<file path="src/rtl/instruction_fetch_queue.sv">
// instruction_fetch_queue: RV64 fetch stage. It holds the fetch PC, keeps at most one 32-bit
//   imem read outstanding, and buffers the returned words with their PCs for decode.
// Latency: with gnt=1 and a 1-cycle memory, a request accepted in cycle N is seen on out_* in N+2.
// Backpressure: fetch stalls (imem_req=0) once queued + in-flight entries reach DEPTH.
//   A pop in the same cycle does not free a slot for that cycle's request.
// Ports: clk/reset (sync, active-high); imem_req/addr/gnt/rvalid/rdata memory side;
//   redirect_valid/redirect_pc flush and refetch; out_valid/ready/pc/instruction to decode.
// Optional: define INSTRUCTION_FETCH_QUEUE_PERF_EN to add the perf_fetched/perf_dropped counters.
module instruction_fetch_queue #(
  parameter int unsigned DEPTH    = 2,
  parameter logic [63:0] RESET_PC = 64'h0
) (
  input  logic        clk,
  input  logic        reset,
  output logic        imem_req,
  output logic [63:0] imem_addr,
  input  logic        imem_gnt,
  input  logic        imem_rvalid,
  input  logic [31:0] imem_rdata,
  input  logic        redirect_valid,
  input  logic [63:0] redirect_pc,
  output logic        out_valid,
  input  logic        out_ready,
  output logic [63:0] out_pc,
  output logic [31:0] out_instruction
`ifdef INSTRUCTION_FETCH_QUEUE_PERF_EN
  ,
  output logic [31:0] perf_fetched,
  output logic [31:0] perf_dropped
`endif
);

  localparam int PW = (DEPTH > 1) ? $clog2(DEPTH) : 1;
  localparam int CW = $clog2(DEPTH + 1);
  localparam logic [CW:0]   DEPTH_C  = (CW + 1)'(DEPTH);
  localparam logic [PW-1:0] LAST_PTR = PW'(DEPTH - 1);

  localparam logic [1:0] S_IDLE = 2'd0;
  localparam logic [1:0] S_WAIT = 2'd1;
  localparam logic [1:0] S_DROP = 2'd2;

  logic [1:0]    state;
  logic [1:0]    state_nxt;
  logic [63:0]   pc;
  logic [63:0]   req_pc;      // PC of the read currently outstanding
  logic [CW-1:0] count;
  logic [PW-1:0] head;
  logic [PW-1:0] tail;
  logic [63:0]   fifo_pc  [DEPTH];
  logic [31:0]   fifo_ins [DEPTH];

  logic        in_wait;
  logic [CW:0] occupancy;
  logic        credit;
  logic        issue;
  logic        push;
  logic        pop;
  logic [1:0]  unused_rpc_lsb;

  assign unused_rpc_lsb = redirect_pc[1:0];

  function automatic logic [PW-1:0] ptr_inc(input logic [PW-1:0] p);
    return (p == LAST_PTR) ? '0 : p + PW'(1);
  endfunction

  // The outstanding read already owns a slot, so it is counted against DEPTH.
  // This keeps a push from ever landing on a full queue.
  assign in_wait   = (state == S_WAIT);
  assign occupancy = {1'b0, count} + {{CW{1'b0}}, in_wait};
  assign credit    = (occupancy < DEPTH_C);

  // In S_WAIT the next read may go out in the same cycle the current one returns.
  // This gives one fetch per cycle with a 1-cycle memory.
  assign imem_req  = !reset && !redirect_valid && credit &&
                     ((state == S_IDLE) || (in_wait && imem_rvalid));
  assign imem_addr = pc;
  assign issue     = imem_req && imem_gnt;

  // A response that arrives in the redirect cycle belongs to the old stream.
  assign push = in_wait && imem_rvalid && !redirect_valid;

  assign out_valid       = !reset && (count != '0);
  assign pop             = out_valid && out_ready && !redirect_valid;
  assign out_pc          = out_valid ? fifo_pc[head]  : 64'h0;
  assign out_instruction = out_valid ? fifo_ins[head] : 32'h0;

  always_comb begin
    state_nxt = state;
    case (state)
      S_IDLE: begin
        if (issue) state_nxt = S_WAIT;
      end
      S_WAIT: begin
        if (redirect_valid)   state_nxt = imem_rvalid ? S_IDLE : S_DROP;
        else if (imem_rvalid) state_nxt = issue ? S_WAIT : S_IDLE;
      end
      S_DROP: begin
        if (imem_rvalid) state_nxt = S_IDLE;
      end
      default: state_nxt = S_IDLE;
    endcase
  end

  always_ff @(posedge clk) begin
    if (reset) begin
      pc     <= RESET_PC;
      req_pc <= 64'h0;
      state  <= S_IDLE;
      count  <= '0;
      head   <= '0;
      tail   <= '0;
    end else begin
      state <= state_nxt;
      if (redirect_valid) begin
        pc    <= {redirect_pc[63:2], 2'b00};
        count <= '0;
        head  <= '0;
        tail  <= '0;
      end else begin
        if (issue) begin
          pc     <= pc + 64'd4;
          req_pc <= pc;
        end
        if (push) tail <= ptr_inc(tail);
        if (pop)  head <= ptr_inc(head);
        case ({push, pop})
          2'b10:   count <= count + CW'(1);
          2'b01:   count <= count - CW'(1);
          default: count <= count;
        endcase
      end
    end
  end

  // The storage has no reset. Only entries below count are ever read out.
  always_ff @(posedge clk) begin
    if (push && !reset) begin
      fifo_pc[tail]  <= req_pc;
      fifo_ins[tail] <= imem_rdata;
    end
  end

`ifdef INSTRUCTION_FETCH_QUEUE_PERF_EN
  logic drop_resp;
  assign drop_resp = (state == S_DROP) && imem_rvalid;

  always_ff @(posedge clk) begin
    if (reset) begin
      perf_fetched <= 32'd0;
      perf_dropped <= 32'd0;
    end else begin
      perf_fetched <= perf_fetched + 32'(push);
      perf_dropped <= perf_dropped + 32'(drop_resp) +
                      (redirect_valid ? 32'(count) : 32'd0);
    end
  end
`endif

  // Memory must only answer a read that was granted.
  a_no_rvalid_in_idle: assert property (@(posedge clk) disable iff (reset)
    !(imem_rvalid && (state == S_IDLE)));

endmodule

</file>
<file path="config.mk">
export PLATFORM = ihp-sg13g2
export DESIGN_NAME = instruction_fetch_queue
export DESIGN_NICKNAME = d
export VERILOG_FILES = /design/src/rtl/instruction_fetch_queue.sv
export SDC_FILE = /design/constraint.sdc
export NUM_CORES = 1
export LEC_CHECK = 0
export BUFFER_PORTS_ARGS = -buffer_cell sg13g2_buf_2
export CORE_ASPECT_RATIO = 1.75
export CORE_MARGIN = 20
export CORE_UTILIZATION = 35
export DETAILED_ROUTE_END_ITERATION = 16
export PLACE_DENSITY_LB_ADDON = 0.08
export SLEW_MARGIN = 10
export SYNTH_ARGS = -nofsm -noshare
export SYNTH_HDL_FRONTEND = slang
export SYNTH_SLANG_ARGS = --single-unit
</file>
<file path="constraint.sdc">
create_clock -name clk -period 1.75 [get_ports clk]
set_input_delay 0.175 -clock clk [delete_from_list [all_inputs] [get_ports clk]]
set_output_delay 0.175 -clock clk [all_outputs]
set_load 0.01 [all_outputs]
</file>
======== After elaboration in Yosys (flattened, before gate mapping) ========
Memories as Yosys holds them, arrays and structs flattened. A register that Yosys moved wholly into a read port is not among the register bits.
Cells that the tools add are included.
storage, ports and cells
  memory bits (read-only) ................. 0
  bits in registers ....................... 134
  memories ................................ 2
  bits of input ports ..................... 102
  word-level logic and storage cells ...... 64
  bits in latches ......................... 0
  memory bits (writable) .................. 192
operators by class
  muxes and demuxes ....................... 20
  multipliers ............................. 0
  bitwise operators ....................... 1
  equal/unequal tests ..................... 7
  div/mod/pow operators ................... 0
  add/subtract/negate cells ............... 6
  order comparisons ....................... 1
  reductions and logical operators ........ 20
  shift-type cells ........................ 0
memory list
  name      depth  bits a word  read ports  clocked after Yosys merged registers in  write ports  RTL line  text
  fifo_pc   2      64           1           1                                        1            49        logic [63:0] fifo_pc [DEPTH];
  fifo_ins  2      32           1           1                                        1            50        logic [31:0] fifo_ins [DEPTH];
operator list
  cell                   count
  $mux 64                3
  $add 64x3->64 const B  1
  $mux 32                1
  $logic_and 1x1->1      10
  $mux 2                 5
  $mux 1                 9
  $pmux 2 s3             1
  $reduce_bool 2->1      3
  $eq 2x1->1 const B     2
  $eq 2x2->1 const B     2
  $ne 2x2->1 const B     2
  $pmux 2 s2             1
  $add 2x1->3            1
  $lt 3x2->1 const B     1
  $ne 3x3->1 const B     1
  $reduce_and 3->1       1
  $add 1x1->1 const B    2
  $add 2x1->2 const B    1
  $logic_not 1->1        2
  $logic_not 2->1        1
  $reduce_and 2->1       1
  $reduce_or 2->1        1
  $sub 2x1->2 const B    1
  $logic_or 1x1->1       1
  $not 1->1              1

======== Depth between registers and ports, before layout ========
Gate-level depths: netlist (run 1).
  depth in word-level cells ............... 10
  gate-level depth with buffers ........... 10
  mapped depth without buffers ............ 6

======== Worst setup path after synthesis (run 1) ========
OpenSTA, ideal clock, no wires.
  kind .................................... flip-flop to flip-flop
  start ................................... register pc[40], in the netlist imem_addr[40]
  end ..................................... register pc[62], in the netlist imem_addr[62]
  slack ................................... 0.266 ns
  buffers on the path ..................... 2
  cell stages (with the launch flop) ...... 9
  clock period less this slack ............ 1.484 ns
  arrival ................................. 1.356 ns
  path through ............................ dfrbpq_1 buf_8 nand4_1 nor4_2 and4_1 buf_4 and4_2 mux2_1 o21ai_1
between the ends
  word-level cells in the longest chain between the ends .. 3
ends and longest elaborated chain
  what                      RTL line  text
  start: declaration        44        logic [63:0] pc;
  start signal: assignment  115       pc <= {redirect_pc[63:2], 2'b00};
  start signal: assignment  121       pc <= pc + 64'd4;
  $add 64x3->64             121
  $mux 64                   120       if (issue) begin
  $mux 64                   114       if (redirect_valid) begin
Every way passes these cells. The select of a mux whose other input is x is not followed.
A chain may end at the register's enable or synchronous reset.

======== Worst setup path in the final report (run 1) ========
  start ................................... register pc[2], in the netlist imem_addr[2]
  end ..................................... register pc[60], in the netlist imem_addr[60]
Same word-level chain as after synthesis.

==> results of run 1 <==
[worst min-delay path by stage]
stage                   startpoint           end
floorplan              imem_rvalid      state[1]
global placement        req_pc[45]    req_pc[45]
detailed placement      req_pc[63]    req_pc[63]
CTS                 redirect_pc[8]  imem_addr[8]
global route        redirect_pc[2]  imem_addr[2]
finish                 imem_rvalid      state[1]
[per-layer routing]
layer	global-route usage (%)	up-vias
Metal1	-	6712
Metal2	20.8	5642
Metal3	13.4	147
Metal4	0.152	2
Metal5	0	-
[worst max-delay path, stage by stage (launching register included)]
cell and delay, ns:
dfrbpq_1 0.23, and3_1 0.17, and4_1 0.29, nand3_1 0.12, buf_4 0.13, buf_1 0.15, nor4_2 0.18, nor3_1 0.08
nor4_2 0.11
[cells by family (layout without fill, tap and decap cells)]
| kind of cell | Yosys count | count (layout) | share of synthesized area [%] |
|---|---|---|---|
| buf+inv | 171 | 568 | 4.89 |
| mux | 202 | 202 | 12.9 |
| simple gates | 570 | 570 | 17.0 |
| flops | 319 | 319 | 54.8 |
| other cells | 2 | 323 | 0.0509 |
| compound gates | 277 | 277 | 9.10 |
| xor+xnor | 25 | 25 | 1.27 |
[layout by cell type, fill, tap and decap left out, types with 2 or more instances in the layout]
master	count
or2_1	10
a21oi_1	209
tielo	4
or3_1	2
nand3_1	28
nor4_2	7
nand4_1	32
buf_8	10
and2_1	15
dfrbpq_1	318
buf_1	180
xnor2_1	19
nor4_1	10
a221oi_1	2
buf_16	49
nor3_1	15
nand2_1	185
nand2b_1	10
and4_1	8
mux2_1	202
nor2b_1	104
and3_1	7
tiehi	319
buf_2	286
inv_1	32
a21o_1	4
buf_4	11
o21ai_1	33
nor2_1	130
xor2_1	6
a22oi_1	28
[what timing repair did]
item                       CTS  global route
setup endpoints to repair   14            13
cloned                       0             0
resized for setup            2             3
pin swaps                    0             0
[area by class of cell]
type                       instances  area, um2  area share [%]
tie                              323       2340            6.48
sequential                       319      15600            43.2
clock inverter                     1       5.44          0.0151
clock buffer                      49       2220            6.15
multi-input combinational       1074      11500            31.8
inverter                          31        169           0.467
timing repair buffer             487       4300            11.9
[power by group through the flow]
stage	Sequential, mW	Clock (mW)	Combinational (mW)
2_1_floorplan	10.4	0	0.480
3_3_place_gp	10.4	0	0.839
3_5_place_dp	10.4	0	0.839
4_1_cts	10.3	6.40	0.845
5_1_grt	10.3	6.66	0.950
6_report	10.3	6.30	0.845
[flip-flops by register name, indices dropped and copies added, names as in the netlist, named ones only]
name	flops
count	2
fifo_ins	64
fifo_pc	124
head	1
imem_addr	62
req_pc	62
state	2
tail	1
[through the flow]
step / utilization, % / hold WS, ns / instances / total power, mW
floorplan: - / 0.233 / 1887 / 10.9
global placement: 42.0 / 0.300 / 2233 / 11.2
detailed placement: 42.1 / 0.306 / 2234 / 11.2
CTS: 44.8 / 0.0261 / 2284 / 17.5
global route: 44.8 / 0.0300 / 2284 / 17.9
finish: 44.8 / 0.0696 / 2284 / 17.4
==> metrics.txt, run 1 <==
Metal3 wire len=between 30000 and 40000 um; Fill cells=~4900; unrepaired setup endpoints after global routing=no; Worst EP arrival=approximately 1.7 ns; number of global-route vias before repair=approximately 13000; nature of the critical path startpoint=flop; kind of critical path=reg2reg; Finished Cell Area=about 36000 um2; Die ar.=between 100000 and 150000 um2; #FFs+latches synth=around 320; placed cell area=roughly 34000 um2; DRT iter0 DRCs=approximately 530; Final setup viols=0; area grow syn2layout=26.8%; max cap viols=0; main flop type after synthesis=dfrbpq_1; CTS tree=built; post-synth top area share=between 50 and 60%; Psw=between 2 and 3 mW; largest net degree at the start of global routing=9; reg2reg path depth=8; most repeated cell in the gate-level netlist after synthesis=dfrbpq_1; Core ar.=~81000 um2; clk slew on worst S/H paths=~0.03 ns; Ys Warns=1; share of layout cells above drive strength 1=16.2%; diode count=0; Final Cycle Share=around 91%; CTS buffer count=between 40 and 50; LEAKAGE=about 3000 nW; Max H-tree Level=3; Final GP Congestion=around 0.56; worst path required time=1.89 ns; DR WL/cell=between 30 and 40 um; DRT Pass-1 Iters=4; DR DRC count=0; relative slew slack=about 82%; Metal4 Routed Length=roughly 1500 um; sequential power share=between 50% and 60%; fin crit period=roughly 1.6 ns; worst hold path depth=2; Initial Util=35.4%; syn_area_per_cell=~18 um2; Worst-Skew Late Latency=between 0.2 and 0.3 ns; register area share after synthesis=roughly 55%; cell area after synthesis=28500 um2; r2r endpoint=imem_addr[60]; uppermost routed layer=Metal5; P_int=between 10 and 15 mW; Antenna Violating Nets Remaining=0; Post-CTS Setup Inserts=0; Power Density=slightly below 500 nW/um2; top cells by count, synth=dfrbpq_1 (319), a21oi_1 (209), mux2_1 (202); # rows=99; Setup TNS Final=0 ns; Worst Skew=about 0.0068 ns; Post-DP HPWL=55800 um; initial antenna violation count=0; maximum vdd drop=a little over 0.009 V; WL Metal2=about 36000 um; Synth Instances=~1600; Tap Count=0; Die Y=approximately 420 um; CP endpoint=imem_addr[60]; Via-to-Cell Ratio=5.47; status=completed; final layout net count=around 2400; CP Capture Type=flop; Slew Limit Fails=0; global-route wire length before repair=101000 um; logic gate share of total power=under 10%; reg2reg start=imem_addr[2]; pre-CTS setup slack=-0.0865 ns; FMAX=around 0.63 GHz; All-Layer GR Usage=8.41%; max-fanout violation count=0; Slew @ Worst Pin=roughly 0.44 ns; final setup margin=roughly 0.16 ns; area leader, netlist=dfrbpq_1; global route total overflow=0; Root Buffer=buf_16; Worst Hold Class=in2reg; worst-case clock buffer depth=3; clock power share=between 30% and 40%; I/O Buffers=257; sw frac=roughly 16%; Via Count=around 13000; die width=around 260 um; io pins=264; WL final=between 60000 and 70000 um; crit path max fanout=7; TritonCTS Sinks=~320; R2R setup slack=~0.16 ns; Distinct cells, synth=35; # hold bufs at CTS=0; Fin. Hold Viols=0; top post-synthesis cells by area=dfrbpq_1 (55%), mux2_1 (13%), a21oi_1 (6.6%), nand2_1 (4.7%), nor2_1 (3.3%); Critical Path Source=imem_addr[2]
No activity file was read; power rests on OpenSTA's default activity.
==> inputs of run 2 (changes only) <==
clock period = 1.5 ns   (was 1.75 ns; I/O delays follow)
==> metrics.txt, run 2 (same netlist as run 1, synthesis figures left out) <==
DRT iter0 DRCs=510 (-4.0%); Via Count=12800 (+2.4%); max reg flops=124 (unchanged); nature of the critical path startpoint=flop; DR DRC count=0 (unchanged); Max H-tree Level=3 (unchanged); Core ar.=80700 um2 (unchanged); placed cell area=34400 um2 (+1.3%); io pins=264 (unchanged); Root Buffer=buf_16; CP cell instances=nand4_1, nor4_2, buf_1, nand3_1, buf_4, nor4_1, mux2_1, a21oi_1; final setup margin=0.0544 ns (-0.104 ns); DP Cell Count=2286 (+2.3%); largest reg by FF count=fifo_pc; delay of the slowest critical-path stage=0.20 ns (-0.09 ns); Worst Hold Class=in2reg; global route total overflow=0 (unchanged); WL final=70400 um (+2.3%); final layout net count=2459 (+3.0%); CTS buffer count=49 (unchanged); Metal2 Use GR=21.1% (+0.31 points); Tot Pwr=20.4 mW (+17%); min-delay src=imem_rvalid; Die ar.=107000 um2 (unchanged); GR Util Metal4=0.272% (+0.12 points); Final Util=46.3% (+1.4 points); diode count=0 (unchanged); Fill cells=4887 (+0.14%); fin crit period=1.45 ns (-0.146 ns); Worst-Skew Late Latency=0.28 ns (about the same); CP Capture Type=flop; Slew @ Worst Pin=0.271 ns (-0.168 ns); status=completed; I/O Buffers=257 (unchanged); die width=256 um (unchanged); number of global-route vias before repair=13300 (+0.16%); Post-DP HPWL=56500 um (+1.3%); clk slew on worst S/H paths=0.03 ns (about the same); Worst EP arrival=1.59 ns (-0.14 ns); WP buf/inv=2 (unchanged); unrepaired setup endpoints after global routing=yes; Antenna Violating Nets Remaining=0 (unchanged); Metal3 Use GR=13.6% (+0.14 points); Worst Skew=0.00920 ns (+0.00238 ns); area grow syn2layout=30.8%; kind of critical path=reg2reg; LEAKAGE=2890 nW (-2.2%); initial antenna violation count=0 (unchanged); Die Y=418 um (unchanged); Crit path max-delay family=simple AND/OR/NAND/NOR gates; Register Area=15600 um2 (about the same); Initial Util=35.4% (unchanged); worst path required time=1.65 ns (-0.24 ns); FMAX=0.692 GHz (+10%); Critical Path Source=imem_addr[13]; relative slew slack=89.2% (+6.7 points); WL Metal2=37200 um (+2.3%); TritonCTS Sinks=319 (unchanged); Slowest-stage cell, CP=dfrbpq_2; most frequent cells in the layout=tiehi (319), buf_2 (316), dfrbpq_1 (315), a21oi_1 (209), mux2_1 (202); WHS=0.0501 ns (-0.0195 ns); share of layout cells above drive strength 1=19.3% (+3.1 points); crit path max fanout=4 (-3); All-Layer GR Usage=8.54% (+0.14 points); maximum vdd drop=0.00816 V (-12%); Fin. Hold Viols=0 (unchanged); area of the multi-input gates=11600 um2 (+1.1%); reg2reg start=imem_addr[13]; Final GP Congestion=0.559 (-0.16%); Via-to-Cell Ratio=5.43 (-0.75%); pre-CTS setup slack=-0.00981 ns (+0.0767 ns); # rows=99 (unchanged); Tap Count=0 (unchanged); Power Density=547 nW/um2 (+13%); Post-Layout Cell Count=2356 (+3.2%); Metal4 Routed Length=1500 um (+2.0%); DR WL/cell=29.9 um (-0.87%); Setup TNS Final=0 ns (unchanged); busiest grt layer=Metal2; Slew Limit Fails=0 (unchanged); Metal3 wire len=31700 um (+2.3%); Final setup viols=0 (unchanged); max cap viols=0 (unchanged); CTS tree=built; DRT Pass-1 Iters=4 (unchanged); most common cell after layout, fill and taps aside=tiehi; global-route wire length before repair=103000 um (+1.5%); largest net degree at the start of global routing=9 (unchanged); max-fanout violation count=0 (unchanged); Finished Cell Area=37300 um2 (+3.2%); biggest regs=fifo_pc: 124 flops, fifo_ins: 64 flops; worst-case clock buffer depth=3 (unchanged); Final Cycle Share=96.4% (+5.4 points)
## run 2: final timing paths
path / cells after the start / endpoint / slack (ns)
worst max-delay path: 8 / imem_addr[53] / 0.05
worst min-delay path: 2 / state[1] / 0.05
worst max register to register: 8 / imem_addr[53] / 0.05
worst min register to register: 2 / req_pc[51] / 0.30
## run 2: metal layers
metal   vias to the layer above  part of all wire, %
Metal3                      139                   45
Metal4                        0                  2.1
Metal1                     6869                    -
Metal5                        -                    0
Metal2                     5793                   53
## run 2: power breakdown
group          internal, mW  switching (mW)  total [mW]
clock network          4.76            2.59        7.35
registers              11.9           0.106        12.0
logic                 0.436           0.596        1.03
## run 2: repair_timing
action | 4_1_cts | 5_1_grt
endpoints found under the hold margin | 0 | 1
setup endpoints to repair | 85 | 218
hold buffers | 0 | 1
setup buffers | 5 | 16
pin swaps | 2 | 30
resized for setup | 27 | 77
gates cloned | 0 | 0
## run 2: area by class of cell
class                      instances  share of cell area (%)
sequential                       319                    41.9
multi-input combinational       1074                    31.1
timing repair buffer             559                    14.2
tie                              323                    6.28
clock buffer                      49                    5.96
inverter                          31                   0.452
clock inverter                     1                  0.0146
## run 2: worst register-to-register path, delay by kind of cell, from the launching register on
kind / cells / stage delay, ns
AOI/OAI and AO/OA: 1 / 0.08
buffers and inverters: 2 / 0.21
DFF: 1 / 0.20
muxes: 1 / 0.20
and+or+nand+nor: 4 / 0.62
==> inputs of run 3 (changes only) <==
--- a/config.mk
+++ b/config.mk
@@ -13,2 +13,3 @@
 export PLACE_DENSITY_LB_ADDON = 0.08
+export SETUP_SLACK_MARGIN = 0.5
 export SLEW_MARGIN = 10
==> constraint.sdc (replaced) <==
create_clock -name clk -period 1.5 [get_ports clk]
set_input_delay 0.3 -clock clk [delete_from_list [all_inputs] [get_ports clk]]
set_output_delay 0.3 -clock clk [all_outputs]
set_load 0.01 [all_outputs]
==> metrics.txt, run 3 (same netlist as run 1, synthesis figures left out) <==
clk slew on worst S/H paths=0.03 ns (about the same); # hold bufs at CTS=0 (unchanged); worst hold path depth=3 (+1); unrepaired setup endpoints after global routing=yes; Worst EP arrival=1.67 ns (+0.08 ns); DRT iter0 DRCs=513 (+0.59%); Crit path max-delay family=simple AND/OR/NAND/NOR gates; global-route wire length before repair=102000 um (-0.58%); max-fanout violation count=0 (unchanged); number of global-route vias before repair=13900 (+4.4%); r2r endpoint=imem_addr[48]; Slew Limit Fails=0 (unchanged); CP cell instances=nand4_1, nor4_2, buf_2, and4_1, buf_8, buf_2, nand3_1, xnor2_1, o21ai_1; max cap viols=0 (unchanged); CTS buffer count=49 (unchanged); area grow syn2layout=58.6%; Worst-Skew Late Latency=0.28 ns (about the same); DRT Pass-1 Iters=5 (+1); Final Cycle Share=102% (+5.2 points); delay of the slowest critical-path stage=0.22 ns (+0.02 ns); Fin. Hold Viols=0 (unchanged); final layout net count=2563 (+4.2%); reg2reg start=imem_addr[20]; maximum vdd drop=0.0230 V (+180%); DR WL/cell=28.6 um (-4.4%); Metal3 Use GR=13.6% (+0.067 points); CTS tree=built; GR Util Metal4=0.0160% (-0.26 points); Final GP Congestion=0.552 (-1.3%); Die ar.=107000 um2 (unchanged); Setup TNS Final=-0.0569 ns (-0.0569 ns); share of layout cells above drive strength 1=40.1% (+21 points); biggest regs=fifo_pc: 124 flops, fifo_ins: 64 flops; worst path required time=1.64 ns (about the same); final setup margin=-0.0236 ns (-0.0780 ns); Worst Hold Class=in2reg; min-delay src=redirect_pc[55]; R2R setup slack=-0.02 ns (-0.08 ns); FMAX=0.656 GHz (-5.1%); most common cell after layout, fill and taps aside=tiehi; global route total overflow=0 (unchanged); die width=256 um (unchanged); Core ar.=80700 um2 (unchanged); Tap Count=0 (unchanged); Post-DP HPWL=53700 um (-4.9%); Die Y=418 um (unchanged); TritonCTS Sinks=319 (unchanged); diode count=0 (unchanged); WL final=70300 um (-0.21%); fin crit period=1.52 ns (+0.0780 ns); largest reg by FF count=fifo_pc; status=finished with violations; Metal2 Use GR=20.4% (-0.68 points); Antenna Violating Nets Remaining=0 (unchanged); Root Buffer=buf_16; Slew @ Worst Pin=0.258 ns (-0.0131 ns); Max H-tree Level=3 (unchanged); failing checks=negative setup slack; nature of the critical path startpoint=flop; Tot Pwr=20.9 mW (+2.7%); most frequent cells in the layout=tiehi (319), buf_2 (253), dfrbpq_1 (252), mux2_1 (202), buf_8 (155); max reg flops=124 (unchanged); # rows=99 (unchanged); Worst Skew=0.00727 ns (-0.00193 ns); LEAKAGE=2630 nW (-9.0%); WP buf/inv=3 (+1); Slowest-stage cell, CP=dfrbpq_2; largest net degree at the start of global routing=9 (unchanged); io pins=264 (unchanged); kind of critical path=reg2reg; Via Count=13100 (+2.5%); Power Density=463 nW/um2 (-15%); I/O Buffers=257 (unchanged); relative slew slack=89.7% (+0.52 points); busiest grt layer=Metal2; Fill cells=4301 (-12%); initial antenna violation count=0 (unchanged); DR DRC count=0 (unchanged); hold path endpoint=imem_addr[55]; crit path max fanout=8 (+4); Final setup viols=5 (+5); All-Layer GR Usage=8.35% (-0.19 points); Via-to-Cell Ratio=5.33 (-1.9%); cell seen most often among critical-path stages=buf_2; pre-CTS setup slack=-0.0801 ns (-0.0703 ns); worst-case clock buffer depth=3 (unchanged); Initial Util=35.4% (unchanged); reg2reg path depth=9 (+1); CP Capture Type=flop
-- run 3: cell types whose count changed in the layout (fill, tap and decap cells not counted), sizes merged --
| cell | previous run | this run |
|---|---|---|
| buf | 607 | 712 |
| dlygate4sd3 | 1 | 0 |
-- run 3: worst max path at each step --
stage / start / depth (start not counted) / slack, ns / end
3_3_place_gp: redirect_valid / 9 / -0.04 / req_pc[9]
6_report: imem_addr[20] / 9 / -0.02 / imem_addr[48]
2_1_floorplan: imem_addr[8] / 8 / 0.1 / imem_addr[62]
5_1_grt: imem_addr[8] / 9 / -0.10 / imem_addr[60]
3_5_place_dp: redirect_valid / 8 / -0.08 / imem_addr[62]
4_1_cts: imem_addr[10] / 8 / -0.04 / imem_addr[49]
-- run 3: repair_timing --
action / in CTS / in global routing
gates resized for setup: 301 / 468
endpoints found under the setup margin: 470 / 472
setup buffers: 44 / 69
pin swaps: 92 / 102
-- run 3: worst register-to-register path, stage by stage, from the launching register on --
cell	delay, ns
dfrbpq_2	0.22
nand4_1	0.17
nor4_2	0.17
buf_2	0.13
and4_1	0.21
buf_8	0.11
buf_2	0.08
nand3_1	0.09
xnor2_1	0.13
o21ai_1	0.09
-- run 3: routing by layer --
| layer | up-vias | wire [um] |
|---|---|---|
| Metal5 | - | 0 |
| Metal2 | 5899 | 37600 |
| Metal3 | 133 | 31800 |
| Metal1 | 7086 | - |
| Metal4 | 0 | 950 |
-- run 3: power by group --
part           internal, mW  switching [mW]  total, mW
logic                 0.857           0.701       1.56
registers              11.9           0.125       12.1
clock network          4.76            2.57       7.32
total                  17.5            3.39       20.9
-- run 3: cell type report --
class	instances	area, um2	share of cell area (%)
Tie cell	323	2340	5.18
Sequential cell	319	15700	34.8
Timing Repair Buffer	663	11800	26.0
Multi-Input combinational cell	1074	13000	28.7
Inverter	31	189	0.417
Clock inverter	1	5.44	0.0120
Clock buffer	49	2220	4.91
-- run 3: metrics by stage --
| stage | cell area, um2 | hold WS (ns) | instances | utilization [%] |
|---|---|---|---|---|
| final | 45200 | 0.208 | 2460 | 56.1 |
| after global routing | 45200 | 0.157 | 2460 | 56.1 |
| after floorplan | 33400 | 0.283 | 1887 | - |
| after global placement | 35700 | 0.298 | 2297 | 44.3 |
| after detailed placement | 35700 | 0.304 | 2297 | 44.3 |
| after CTS | 40900 | 0.153 | 2391 | 50.7 |
